`config.mk`:
```
export PLATFORM = ihp-sg13g2
export DESIGN_NAME = bmd64_rwdma_fsm
export DESIGN_NICKNAME = d
export VERILOG_FILES = /design/src/rtl/bmd64_rwdma_fsm_pkg.sv /design/src/rtl/bmd64_rwdma_fsm_cc_watchdog.sv /design/src/rtl/bmd64_rwdma_fsm.sv
export SDC_FILE = /design/constraint.sdc
export NUM_CORES = 1
export LEC_CHECK = 0
export ABC_AREA = 1
export BUFFER_PORTS_ARGS = -buffer_cell sg13g2_buf_2
export CAP_MARGIN = 30
export CORE_MARGIN = 20
export CORE_UTILIZATION = 25
export DETAILED_ROUTE_END_ITERATION = 16
export PLACE_DENSITY = 0.39
export REMOVE_ABC_BUFFERS = 1
export SLEW_MARGIN = 20
export SYNTH_ARGS = -nofsm -noshare
export SYNTH_HDL_FRONTEND = slang
export SYNTH_SLANG_ARGS = --single-unit
```
`constraint.sdc`:
```
create_clock -name clk -period 7.1 [get_ports clk]
set_input_delay 0.71 -clock clk [delete_from_list [all_inputs] [get_ports clk]]
set_output_delay 0.71 -clock clk [all_outputs]
set_load 0.1 [all_outputs]
```
`src/rtl/bmd64_rwdma_fsm_pkg.sv`:
```
// Shared types and helpers for the BMD64 write-DMA sequencer.
package bmd64_rwdma_fsm_pkg;

    typedef enum logic [2:0] {
        S_IDLE,
        S_START,
        S_BUSY,
        S_DONE,
        S_GAP
    } rwdma_state_t;

    localparam int ST_RUNNING = 0;
    localparam int ST_PENDING = 1;
    localparam int ST_OVERRUN = 2;
    localparam int ST_TIMEOUT = 3;

    localparam int CC_TIMEOUT_DEFAULT = 20000;

    // Bytes moved by one block: DWORDs per TLP x TLPs per block x 4.
    function automatic logic [39:0] block_bytes(
        input logic [9:0]  len,
        input logic [15:0] cnt
    );
        logic [25:0] prod;
        prod = {16'b0, len} * {10'b0, cnt};
        return {12'b0, prod, 2'b00};
    endfunction

endpackage

```
`src/rtl/bmd64_rwdma_fsm_cc_watchdog.sv`:
```
// Timeframe watchdog: counts running cycles between timeframe-end strobes.
module rwdma_cc_watchdog
    import bmd64_rwdma_fsm_pkg::*;
#(
    parameter int LIMIT = CC_TIMEOUT_DEFAULT
) (
    input  logic clk,
    input  logic rst,
    input  logic clr,
    input  logic run,
    input  logic tick,
    output logic timeout
);

    localparam int W = $clog2(LIMIT + 1);
    localparam logic [W-1:0] CMAX = W'(LIMIT);

    logic [W-1:0] cnt_q;

    // Saturates at the limit so the flag holds until a strobe or idle.
    always_ff @(posedge clk or posedge rst) begin
        if (rst) begin
            cnt_q <= '0;
        end else if (clr || tick || !run) begin
            cnt_q <= '0;
        end else if (cnt_q != CMAX) begin
            cnt_q <= cnt_q + 1'b1;
        end
    end

    assign timeout = (cnt_q == CMAX);

endmodule

```
`src/rtl/bmd64_rwdma_fsm.sv`:
```
// Write-DMA sequencer: walks host buffers block by block for the TLP engine.
module bmd64_rwdma_fsm
    import bmd64_rwdma_fsm_pkg::*;
#(
    parameter int CC_TIMEOUT_CYCLES = CC_TIMEOUT_DEFAULT
) (
    input  logic        clk,
    input  logic        rst,
    input  logic        init_rst_i,
    input  logic [9:0]  mwr_len_i,
    input  logic [15:0] mwr_count_i,
    input  logic [15:0] wdma_frame_len_i,
    input  logic [31:0] next_wdma_addr_i,
    input  logic [7:0]  next_wdma_up_addr_i,
    input  logic        next_wdma_valid_i,
    input  logic        wdma_start_i,
    input  logic        wdma_stop_i,
    input  logic        wdma_done_i,
    input  logic        timeframe_end_rise_i,
    output logic        wdma_start_o,
    output logic [39:0] wdma_addr_o,
    output logic        wdma_rst_o,
    output logic        wdma_irq_o,
    output logic        wdma_running_o,
    output logic [15:0] wdma_buf_ptr_o,
    output logic [3:0]  wdma_status_o,
    output logic        cc_timeout_o
);

    rwdma_state_t state_q, state_d;

    logic [39:0] addr_q, addr_d;
    logic [39:0] pend_addr_q, pend_addr_d;
    logic [15:0] ptr_q, ptr_d;
    logic        pend_q, pend_d;
    logic        ovr_q, ovr_d;
    logic        stop_q, stop_d;
    logic        end_q, end_d;
    logic        start_q, start_d;
    logic        irq_q, irq_d;

    logic [39:0] next_addr;
    logic [15:0] frame_eff;
    logic [16:0] ptr_inc;
    logic        wrap;
    logic        running;

    assign next_addr = {next_wdma_up_addr_i, next_wdma_addr_i};
    assign frame_eff = (wdma_frame_len_i == 16'd0) ? 16'd1 : wdma_frame_len_i;
    assign ptr_inc   = {1'b0, ptr_q} + 17'd1;
    assign wrap      = (ptr_inc >= {1'b0, frame_eff});
    assign running   = (state_q != S_IDLE);

    always_ff @(posedge clk or posedge rst) begin
        if (rst) begin
            state_q     <= S_IDLE;
            addr_q      <= '0;
            pend_addr_q <= '0;
            ptr_q       <= '0;
            pend_q      <= 1'b0;
            ovr_q       <= 1'b0;
            stop_q      <= 1'b0;
            end_q       <= 1'b0;
            start_q     <= 1'b0;
            irq_q       <= 1'b0;
        end else begin
            state_q     <= state_d;
            addr_q      <= addr_d;
            pend_addr_q <= pend_addr_d;
            ptr_q       <= ptr_d;
            pend_q      <= pend_d;
            ovr_q       <= ovr_d;
            stop_q      <= stop_d;
            end_q       <= end_d;
            start_q     <= start_d;
            irq_q       <= irq_d;
        end
    end

    always_comb begin
        state_d     = state_q;
        addr_d      = addr_q;
        pend_addr_d = pend_addr_q;
        ptr_d       = ptr_q;
        pend_d      = pend_q;
        ovr_d       = ovr_q;
        stop_d      = stop_q;
        end_d       = end_q;
        start_d     = start_q;
        irq_d       = 1'b0;

        if (next_wdma_valid_i) begin
            pend_addr_d = next_addr;
            pend_d      = 1'b1;
        end

        unique case (state_q)
            S_IDLE: begin
                stop_d = 1'b0;
                if (wdma_start_i && pend_q) begin
                    addr_d  = pend_addr_q;
                    pend_d  = next_wdma_valid_i;
                    ovr_d   = 1'b0;
                    state_d = S_START;
                end
            end
            S_START: begin
                start_d = 1'b1;
                stop_d  = stop_q | wdma_stop_i;
                state_d = S_BUSY;
            end
            S_BUSY: begin
                stop_d = stop_q | wdma_stop_i;
                if (wdma_done_i) begin
                    start_d = 1'b0;
                    state_d = S_DONE;
                    addr_d  = addr_q + block_bytes(mwr_len_i, mwr_count_i);
                    ptr_d   = ptr_inc[15:0];
                    if (wrap) begin
                        ptr_d = '0;
                        irq_d = 1'b1;
                        // A same-cycle host address wins over the pending one.
                        if (next_wdma_valid_i) begin
                            addr_d = next_addr;
                            pend_d = 1'b0;
                        end else if (pend_q) begin
                            addr_d = pend_addr_q;
                            pend_d = 1'b0;
                        end else begin
                            ovr_d = 1'b1;
                            end_d = 1'b1;
                        end
                    end
                end
            end
            S_DONE: begin
                end_d  = 1'b0;
                stop_d = 1'b0;
                if (end_q || stop_q || wdma_stop_i) begin
                    state_d = S_IDLE;
                end else begin
                    state_d = S_GAP;
                end
            end
            S_GAP: begin
                state_d = wdma_stop_i ? S_IDLE : S_START;
            end
            default: begin
                state_d = S_IDLE;
            end
        endcase

        if (init_rst_i) begin
            state_d     = S_IDLE;
            addr_d      = '0;
            pend_addr_d = '0;
            ptr_d       = '0;
            pend_d      = 1'b0;
            ovr_d       = 1'b0;
            stop_d      = 1'b0;
            end_d       = 1'b0;
            start_d     = 1'b0;
            irq_d       = 1'b0;
        end
    end

    rwdma_cc_watchdog #(
        .LIMIT(CC_TIMEOUT_CYCLES)
    ) u_cc_watchdog (
        .clk    (clk),
        .rst    (rst),
        .clr    (init_rst_i),
        .run    (running),
        .tick   (timeframe_end_rise_i),
        .timeout(cc_timeout_o)
    );

    assign wdma_start_o   = start_q;
    assign wdma_addr_o    = addr_q;
    assign wdma_rst_o     = (state_q == S_DONE);
    assign wdma_irq_o     = irq_q;
    assign wdma_running_o = running;
    assign wdma_buf_ptr_o = ptr_q;

    always_comb begin
        wdma_status_o             = '0;
        wdma_status_o[ST_RUNNING] = running;
        wdma_status_o[ST_PENDING] = pend_q;
        wdma_status_o[ST_OVERRUN] = ovr_q;
        wdma_status_o[ST_TIMEOUT] = cc_timeout_o;
    end

endmodule

```
Word level (Yosys, flattened, before mapping)
Cells that the tools add are included.
- flip-flop bits (word level): 120
- bits of input ports: 90
- logic and storage cells: 101
- $add $sub $neg: 3
- multiply operators: 1
- $lt $le $gt $ge: 1
- equal/unequal tests: 11
- multiplexer cells: 48
- bitwise operators: 1
- reduce and logical (&&, ||, !) cells: 25
- operators with widths (cell ; number):
    $mux 40 ; 8
    $mux 16 ; 5
    $pmux 40 s2 ; 1
    $add 40x28->40 ; 1
    $mux 15 ; 2
    $mul 10x16->26 ; 1
    $mux 1 ; 22
    $add 16x1->17 const B ; 1
    $ge 17x16->1 ; 1
    $logic_not 16->1 ; 1
    $add 15x1->15 const B ; 1
    $eq 15x15->1 const B ; 1
    $ne 15x15->1 const B ; 1
    $ne 3x3->1 const B ; 5
    $pmux 3 s5 ; 1
    $reduce_bool 3->1 ; 5
    $mux 3 ; 4
    $pmux 1 s2 ; 5
    $reduce_bool 2->1 ; 4
    $eq 3x2->1 const B ; 2
    $reduce_and 2->1 ; 3
    $reduce_and 6->1 ; 1
    $reduce_and 5->1 ; 1
    $logic_or 1x1->1 ; 4
    8 further kinds ; 9

Depth between registers and ports, before layout
Gate-level depths: netlist of run 1.
- depth after elaboration: 8
- mapped depth: 55

Modules after synthesis
From an unflattened synthesis of run 1, not the netlist that was laid out.
- cell total of the unflattened synthesis: 2178
- area total of the unflattened synthesis: 24630.4 um2
- by module, submodules not included (module ; instances ; cells an instance ; area an instance (um2)):
    bmd64_rwdma_fsm ; 1 ; 2096 ; 23293.2
    rwdma_cc_watchdog ; 1 ; 82 ; 1337.2

Worst setup path after synthesis of run 1
No wires, ideal clock.
- kind: input port to flip-flop
- start point: input port mwr_len_i[9]
- end point: register addr_q[38] (netlist: wdma_addr_o[38])
- arrival: 4154 ps
- data required time: 6976 ps
- setup slack: 2822 ps
- cell stages on the path: 42
- path buffers: 4
- path through: buf_8 > buf_4 > nand2_1 > xor2_1 > xnor2_1 > xor2_1 > xor2_1 > xnor2_1 > xor2_1 > xor2_1 > xnor2_1 > xor2_1 > xnor2_1 > nand2b_1 > nand2_1 > nor2_1 > nand2_1 > nand2_2 > [... 6 more ...] > nand3_1 > nand2_1 > nand2_2 > nand3_1 > nand2_1 > nor2_2 > nand2_2 > nand3_1 > buf_4 > nand3_1 > buf_4 > nor2b_2 > nand3_1 > nand2_1 > nand2_2 > nand2_2 > nand2_2 > a21oi_2
- word-level cells in the longest chain between the ends: 8
- RTL lines (item ; line ; RTL):
    start: declaration ; bmd64_rwdma_fsm.sv:10 ; input logic [9:0] mwr_len_i,
    $mul 10x16->26 (*) ; bmd64_rwdma_fsm_pkg.sv:25 ; prod = {16'b0, len} * {10'b0, cnt};
    $add 40x28->40 (*) ; bmd64_rwdma_fsm.sv:117 ; addr_d = addr_q + block_bytes(mwr_len_i, mwr_count_i);
    $mux 40 ; bmd64_rwdma_fsm.sv:126 ; end else if (pend_q) begin
    $mux 40 ; bmd64_rwdma_fsm.sv:123 ; if (next_wdma_valid_i) begin
    $mux 40 (*) ; bmd64_rwdma_fsm.sv:119 ; if (wrap) begin
    $mux 40 (*) ; bmd64_rwdma_fsm.sv:114 ; if (wdma_done_i) begin
    $pmux 40 s2 (*) ; bmd64_rwdma_fsm.sv:97 ; unique case (state_q)
    $mux 40 (*) ; bmd64_rwdma_fsm.sv:153 ; if (init_rst_i) begin
    end signal: assignment ; bmd64_rwdma_fsm.sv:68 ; addr_q <= addr_d;
    end: declaration ; bmd64_rwdma_fsm.sv:32 ; logic [39:0] addr_q, addr_d;
Every way passes the cells marked *; elsewhere a longest branch is shown, timed or not. The select of a mux whose other input is x is not followed.
A chain may end at the register's enable or synchronous reset.

Worst setup path in the final report of run 1
- start point: input port mwr_len_i[2]
- end point: register addr_q[38] (netlist: wdma_addr_o[38])
The elaborated chain is that of the path after synthesis.

==> results of run 1 <==
[Yosys cell counts]
library cell  count  area, um^2
buf_4            11         160
nor3_1           29         263
a21oi_2           5        72.6
dfrbpq_1        120        5880
a21oi_1         169        1530
inv_4             2        21.8
nor2_2            9        98.0
inv_1           258        1400
nor2b_2           2        25.4
a221oi_1          8         116
nor2b_1          39         354
buf_1            67         486
a22oi_1          50         542
buf_2            11        99.8
nand2b_2          2        29.0
mux2_1            2        36.3
buf_16            4         181
xnor2_1         150        2180
nor2_1          193        1400
and2_1           34         308
buf_8            12         283
nor4_1            2        21.8
or2_1             3        27.2
nand3_1         140        1270
xor2_1          102        1480
nand4_1           7        76.2
nand2b_1         92         835
nand3b_1          7        88.9
and4_1            1        14.5
inv_2            11        79.8
nand2_1         458        3320
a21o_1           13         165
nand2_2          77         838
nor3_2            1        16.3
and3_1            3        38.1
o21ai_1         103         934
[sequential cells by signal, summed over array words and instances (netlist names)]
| register | flops |
|---|---|
| pend_addr_q | 40 |
| wdma_addr_o | 40 |
| wdma_buf_ptr_o | 16 |
| u_cc_watchdog.cnt_q | 15 |
| state_q | 3 |
| end_q | 1 |
| ovr_q | 1 |
| pend_q | 1 |
| stop_q | 1 |
| wdma_irq_o | 1 |
| wdma_start_o | 1 |
[layout make-up]
type                    instances  area, um^2
fillers                      6860       69400
repair buffers                266        2210
clock inverters                 8        43.5
inverters                     271        1510
flip-flops and latches        120        5880
clock buffers                  49        2220
multi-input cells            1701       16100
[routing by layer]
metal   GRT usage (%)  part of all wire (%)  wire, um  vias to the layer above
Metal1              -                     -         -                     7461
Metal2           13.6                    49     29700                     5917
Metal3           11.8                    50     30500                      104
Metal4              0                  0.91       556                        0
Metal5              0                     0         0                        -
[worst register-to-register path, delay by kind of cell, from the launching register on]
kind,cells,stage delay (ns)
buf+inv,13,1.08
compound gates,3,0.22
simple gates,19,2.49
xor+xnor,1,0.11
flops,1,0.26
[power by group through the flow]
stage               registers [mW]  clock network, mW  logic, mW
CTS                           1.12               1.35       3.05
global placement              1.13                  0       3.01
detailed placement            1.13                  0       3.04
finish                        1.12               1.34       3.02
global route                  1.13               1.39       3.41
floorplan                     1.38                  0       2.20
[path summary, 6_finish.rpt]
| path | from | to | slack, ns |
|---|---|---|---|
| worst max register to register | wdma_buf_ptr_o[0] | wdma_addr_o[4] | 2.82 |
| min in group asynchronous | rst | wdma_buf_ptr_o[0] | 1.02 |
| max in group asynchronous | rst | wdma_addr_o[5] | 5.49 |
| worst max-delay path | mwr_len_i[2] | wdma_addr_o[38] | 2.28 |
| worst min-delay path | u_cc_watchdog.cnt_q[0] | u_cc_watchdog.cnt_q[0] | 0.28 |
| worst min register to register | u_cc_watchdog.cnt_q[0] | u_cc_watchdog.cnt_q[0] | 0.28 |
[through the flow]
stage	setup slack, ns	cells	utilization [%]
after global routing	1.75	2415	28.7
final	2.28	2415	28.7
after floorplan	2.85	2092	-
after detailed placement	1.95	2358	26.4
after CTS	2.30	2415	28.7
after global placement	2.04	2358	26.4
[cells by family after synthesis]
kind of cell    after synthesis  synth area share, %
flops                       120                 23.8
simple gates               1099                 36.6
mux                           2                0.147
buf+inv                     376                 11.0
compound gates              348                 13.6
xor+xnor                    252                 14.8
==> flow_summary.toml, run 1 <==
[run_status]
status = "finished, violations left"
violations = "fanout limit"

[critical_path]
cp-start-kind = "input pin"
critical_path_arrival_ns = 4.99
end_kind = "flip-flop"
crit_top_cell = "nand2_2"
max_stage_delay_ns = 0.24
critPathRequiredTime_ns = 7.27
r2r_cells = 36
path_max_fanout = 8
crit_slowest_cell = "buf_1"
cp_top_family = "simple AND/OR/NAND/NOR gates"
worst-path-buf-inv = 3
path_class = "in2reg"
crit_cells = 44

[global_route]
first_global_vias = 14300
grt_remaining_overflow = 0
grt.total_usage_pct = 6.33
grt_max_degree = 17
grt_pass1_wl_um = 95000
antenna_found_initial = 0

[power]
power.internal_mw = 3.18
pwr-share-clk_pct = 24.5
p_leak_nw = 4440
powerDensity_nw_per_um2 = 196
p_total_mw = 5.48
pwr-share-seq_pct = 20.4
sw_frac_of_total_pct = 41.9
vdd_drop_max_mv = 9.26
combinationalPowerShare_pct = 55.1
p_switching_mw = 2.30

[clock_network]
path_clk_slew_ns = 0.02
cts_sinks = 120
clockRootBuffer = "buf_16"
cts_buffer_depth = 3
cts_buffers = 49
clock_latency_ns = 0.29
postCtsHoldBufs = 0
cts_tree = "built"
postCtsSetupRepairBufs = 0
cts.repair.resized = 0
h-tree-depth = 5

[finish]
mostFrequentLayoutCell = "nand2_1"
area_growth_pct = 13.2
finalNetCount = 2499
antenna_cells = 0
fin_area_um2 = 27900
layout_common_cells = "458 x nand2_1, 266 x inv_1, 193 x nor2_1"
drive_above_1_share_pct = 12.9

[routing]
wl_um = 60800
via_per_inst = 5.58
final_antenna_net_count = 0
drt_iter0_markers = 432
vias = 13500
dr.pass1.iters = 4
drc = 0
wire_per_inst_um = 25.2

[timing]
hold_viol = 0
fin_crit_sh_pct = 67.9
worst_pin_slew_ns = 0.617
drv_fanout = 1
setup_violations = 0
fin_hold_ws_ns = 0.279
skew_ns = 0.00841
min_period_ns = 4.82
max_freq_ghz = 0.208
relSlewSlack_pct = 75.4
fin_setup_tns_ns = 0
rsz0062_at_grt = "no"
maxSlewViolCount = 0

[die]
row_count = 82
die_h_um = 354
initial_utilization_pct = 25.4
num_tap_cells = 0
core_area_um2 = 97300
die_x_um = 354
ioPinCount = 155
die_area_um2 = 125000

[yosys]
synth.avg_cell_area_um2 = 11.2
synth_cell_types = 36
ys_seq_elements = 120
synth_seq_area_share_pct = 23.8
syn_inst = 2197
yosysWarnings = 1
syn_area_um2 = 24700

[placement]
place.port_buffers = 154
globalplace.congestion = 0.514
dp.final_hpwl_um = 51700
dpl_cell_area_um2 = 25700

[min_path]
holdCritPathClass = "reg2reg"
hold_depth = 1

[run]
drv_cap = 0
(Power assumes the default switching activity.)
==> inputs of run 2 (changes only) <==
- clock period: 7.1 -> 4.75 ns (I/O delays scaled with it)
==> run 2 against run 1 <==
- the flow still finishes with violations (fanout limit)
- setup slack lost 1.9 ns
- utilization grew 0.33 points
- final cell count grew 1.4%
- cell area grew 1.1%
- via count is essentially flat
- clock skew grew 0.0050 ns
- global-route usage is essentially flat
- clock power grew 49%
- largest cell class unchanged
==> flow_summary.toml, run 2 (synthesis gave the netlist of run 1 again) <==
[run_status]
status = "finished, violations left"
violations = "fanout limit"

[die]
die_area_um2 = 125000
core_area_um2 = 97300
die_x_um = 354
ioPinCount = 155
row_count = 82
initial_utilization_pct = 25.4
num_tap_cells = 0
die_h_um = 354

[timing]
worst_pin_slew_ns = 0.398
min_period_ns = 4.38
fin_crit_sh_pct = 92.2
relSlewSlack_pct = 84.1
drv_fanout = 1
setup_violations = 0
maxSlewViolCount = 0
max_freq_ghz = 0.228
fin_hold_ws_ns = 0.271
setup_ws_ns = 0.370
hold_viol = 0
skew_ns = 0.0134

[placement]
dp.cells = 2375
dp.final_hpwl_um = 51300
pre_cts_ws_ns = 0.00832
place.port_buffers = 154
globalplace.congestion = 0.514

[critical_path]
max_stage_delay_ns = 0.20
critical_path_arrival_ns = 4.54
path_class = "in2reg"
cp-start-kind = "input pin"
end_kind = "flip-flop"
crit_top_cell = "nand2_2"
path_max_fanout = 8
critPathRequiredTime_ns = 4.91
crit_slowest_cell = "xor2_1"

[global_route]
grt.total_usage_pct = 6.28
first_global_vias = 14200
grt_pass1_wl_um = 94000
grt_max_degree = 17
antenna_found_initial = 0
grt_remaining_overflow = 0

[routing]
drt_iter0_markers = 459
final_antenna_net_count = 0
via_per_inst = 5.50
vias = 13500
wl_um = 60900
drc = 0
dr.pass1.iters = 4
wire_per_inst_um = 24.8

[finish]
finalNetCount = 2534
antenna_cells = 0
final_core_util_pct = 29.1
mostFrequentLayoutCell = "nand2_1"
layout_common_cells = "456 x nand2_1, 266 x inv_1, 193 x nor2_1"
drive_above_1_share_pct = 13.4
final_cells = 2450
area_growth_pct = 14.5

[clock_network]
clock_latency_ns = 0.30
cts_buffers = 49
path_clk_slew_ns = 0.02
h-tree-depth = 5
clockRootBuffer = "buf_16"
cts_tree = "built"
cts_buffer_depth = 3
cts_sinks = 120

[power]
combinationalPowerShare_pct = 55.3
vdd_drop_max_mv = 49.6
powerDensity_nw_per_um2 = 290
sw_frac_of_total_pct = 41.6
p_leak_nw = 4420
pwr-share-clk_pct = 24.4
p_total_mw = 8.20
pwr-share-seq_pct = 20.4
power.internal_mw = 4.78
p_switching_mw = 3.41

[run]
drv_cap = 0

[min_path]
holdCritPathClass = "reg2reg"
[run 2: power groups by stage]
stage	Clock, mW	Sequential [mW]	Combinational [mW]
3_5_place_dp	0	1.68	4.53
6_report	2.00	1.67	4.53
2_1_floorplan	0	2.06	3.28
3_3_place_gp	0	1.69	4.51
4_1_cts	2.02	1.68	4.55
5_1_grt	2.08	1.69	5.08
[run 2: through the flow]
stage	TNS, ns	area, um^2
2_1_floorplan	0	23500
3_3_place_gp	0	25800
3_5_place_dp	0	25800
4_1_cts	0	28100
5_1_grt	-0.0635	28300
6_report	0	28300
[run 2: area by class of cell]
cell class                 count  area [um^2]
clock buffer                  49         2220
clock inverter                 8         43.5
fill                        6850        69000
inverter                     271         1510
multi-input combinational   1701        16100
sequential                   120         5880
timing repair buffer         301         2510
[run 2: routing by layer]
metal	routed length [um]	global-route usage (%)
Metal2	30000	13.6
Metal3	30400	11.7
Metal4	431	0
Metal5	0	0
[run 2: critical path, delay by kind of cell]
family | cells | cell delay, ns
xor gates and xnor gates | 4 | 0.60
buffers and inverters | 8 | 0.79
and+or+nand+nor | 33 | 2.47
AOI/OAI and AO/OA | 2 | 0.19
[run 2: path summary, 6_finish.rpt]
path / start / endpoint / slack (ns) / cells past startpoint
worst max-delay path: mwr_count_i[1] / wdma_addr_o[39] / 0.37 / 47
worst min-delay path: u_cc_watchdog.cnt_q[0] / u_cc_watchdog.cnt_q[0] / 0.27 / 1
worst max register to register: wdma_buf_ptr_o[0] / wdma_addr_o[7] / 1.03 / 36
worst min register to register: u_cc_watchdog.cnt_q[0] / u_cc_watchdog.cnt_q[0] / 0.27 / 1
max in group asynchronous: rst / wdma_addr_o[20] / 2.93 / 8
min in group asynchronous: rst / wdma_buf_ptr_o[13] / 0.52 / 2
[run 2: repair_timing]
action / in CTS / in global routing
resized for setup: 0 / 7
setup endpoints to repair: 0 / 9
setup buffers: 0 / 18
hold buffers: 0 / 0
endpoints found under the hold margin: 0 / 0
==> inputs of run 3 (changes only) <==
- CELL_PAD_IN_SITES_DETAIL_PLACEMENT: unset -> 2
- CELL_PAD_IN_SITES_GLOBAL_PLACEMENT: unset -> 2
- MAX_ROUTING_LAYER: unset -> Metal4
- PLACE_DENSITY: 0.39 -> 0.59
==> run 3 against run 2 <==
- the run still ends with fanout limit unresolved
- fmax down 0.19%
- non-clock buffer count rose by 37
- clock power hardly changed
- sequential cell count is the same
- sequential power barely moved
- combinational power is 8.8% higher
- utilization up 0.52 points
- critical path type unchanged
- clock-buffer cell count is the same
- total power is 5.0% higher
- critical path depth fell by 2
- die area stayed put
- routed wire length grew 15%
- highest routed layer unchanged
==> flow_summary.toml, run 3 (synthesis gave the netlist of run 1 again) <==
[run_status]
status = "finished, violations left"
violations = "fanout limit"

[finish]
drive_above_1_share_pct = 14.8
antenna_cells = 0
regArea_um2 = 5880
multi_input_area_um2 = 16200
fin_area_um2 = 28800
n_fill_cell = 7245
finalNetCount = 2571
mostFrequentLayoutCell = "nand2_1"
area_growth_pct = 16.6
layout_common_cells = "442 x nand2_1, 265 x inv_1, 187 x nor2_1"

[die]
ioPinCount = 155
num_tap_cells = 0
die_x_um = 354
initial_utilization_pct = 25.4
core_area_um2 = 97300
die_area_um2 = 125000
row_count = 82
die_h_um = 354

[clock_network]
postCtsHoldBufs = 0
h-tree-depth = 5
clockRootBuffer = "buf_16"
path_clk_slew_ns = 0.02
cts_buffers = 49
clock_latency_ns = 0.30
cts_tree = "built"
cts_buffer_depth = 3
cts_sinks = 120

[timing]
worst_pin_slew_ns = 0.590
min_period_ns = 4.39
skew_ns = 0.0147
drv_fanout = 1
fin_crit_sh_pct = 92.4
max_freq_ghz = 0.228
setup_violations = 0
setup_ws_ns = 0.362
relSlewSlack_pct = 76.5
hold_viol = 0
maxSlewViolCount = 0

[global_route]
grt_remaining_overflow = 0
grt_pass1_wl_um = 108000
grt.total_usage_pct = 9.88
first_global_vias = 15600
grt_max_degree = 17
antenna_found_initial = 0

[routing]
drc = 0
drt_iter0_markers = 387
metal2_length_um = 36700
wl_metal4_um = 210
wire_per_inst_um = 28.1
wl_um = 70000
final_antenna_net_count = 0
vias = 13900
via_per_inst = 5.61
wl_metal3_um = 33100
dr.pass1.iters = 4

[critical_path]
cp-start-kind = "input pin"
path_class = "in2reg"
critical_path_arrival_ns = 4.56
rrSetupSlack_ns = 0.74
path_max_fanout = 8
critPathRequiredTime_ns = 4.92
max_stage_delay_ns = 0.18
end_kind = "flip-flop"
crit_slowest_cell = "xor2_1"

[power]
pwr-share-clk_pct = 23.3
combinationalPowerShare_pct = 57.3
p_total_mw = 8.61
pwr-share-seq_pct = 19.4
p_switching_mw = 3.68
sw_frac_of_total_pct = 42.7
power.internal_mw = 4.93
vdd_drop_max_mv = 53.6
powerDensity_nw_per_um2 = 299
p_leak_nw = 4340

[min_path]
holdCritPathClass = "reg2reg"

[run]
drv_cap = 0

[placement]
dpl_cell_area_um2 = 25800
pre_cts_ws_ns = -0.113
place.port_buffers = 154
dp.final_hpwl_um = 58500
globalplace.congestion = 0.654
==> run 3: cell types whose count changed in the layout (fill, tap and decap cells not counted), moves of 4 or more <==
| cell | before | now |
|---|---|---|
| buf_1 | 135 | 163 |
| nand2_2 | 79 | 93 |
| a21oi_1 | 167 | 163 |
| nand2_1 | 456 | 442 |
| buf_2 | 164 | 159 |
| buf_4 | 1 | 12 |
| nor2_2 | 9 | 15 |
| a21oi_2 | 7 | 11 |
| nor2_1 | 193 | 187 |
==> run 3: repair_timing <==
| item | in CTS | in global routing |
|---|---|---|
| endpoints found under the setup margin | 0 | 12 |
| resized for setup | 0 | 55 |
| setup buffers | 0 | 63 |
==> run 3: power by group through the flow <==
stage / logic [mW] / registers (mW) / clock network, mW
after CTS: 4.70 / 1.68 / 2.02
after detailed placement: 4.68 / 1.69 / 0
after global routing: 5.54 / 1.70 / 2.08
after floorplan: 3.28 / 2.06 / 0
final: 4.93 / 1.67 / 2.01
after global placement: 4.55 / 1.69 / 0
==> run 3: stage by stage <==
step                      hold WS, ns  std cells  TNS (ns)  utilization, %
final                           0.276       2487         0            29.6
after global routing            0.298       2487    -0.167            29.6
after CTS                       0.284       2424         0            28.8
after detailed placement        0.275       2367    -0.387            26.5
after global placement          0.268       2367         0            26.5
after floorplan                 0.251       2092         0               -
==> run 3: path summary, 6_finish.rpt <==
check | from | endpoint | depth (start not counted)
setup / recovery | mwr_count_i[2] | wdma_addr_o[26] | 45
hold / removal | u_cc_watchdog.cnt_q[0] | u_cc_watchdog.cnt_q[0] | 1
setup reg to reg | wdma_buf_ptr_o[0] | wdma_addr_o[4] | 35
hold reg to reg | u_cc_watchdog.cnt_q[0] | u_cc_watchdog.cnt_q[0] | 1
max in group asynchronous | rst | wdma_addr_o[24] | 6
min in group asynchronous | rst | wdma_buf_ptr_o[12] | 2
==> run 3: area by class of cell <==
type | instances | area share [%]
multi-input cells | 1701 | 56.4
repair buffers | 338 | 10.1
inverters | 271 | 5.24
clock inverters | 8 | 0.151
clock buffers | 49 | 7.72
flip-flops and latches | 120 | 20.4
==> run 3: critical path: cells and delay by family <==
family          cells  cell delay (ns)
compound gates      2             0.16
buf+inv            10             0.71
simple gates       24             1.76
xor+xnor            9             1.44
==> run 3: per-layer routing <==
layer,vias up,share of wire [%],GRT usage (%)
Metal5,-,0,-
Metal1,7587,-,-
Metal2,6317,52,16.5
Metal3,42,47,12.5
Metal4,0,0.30,0
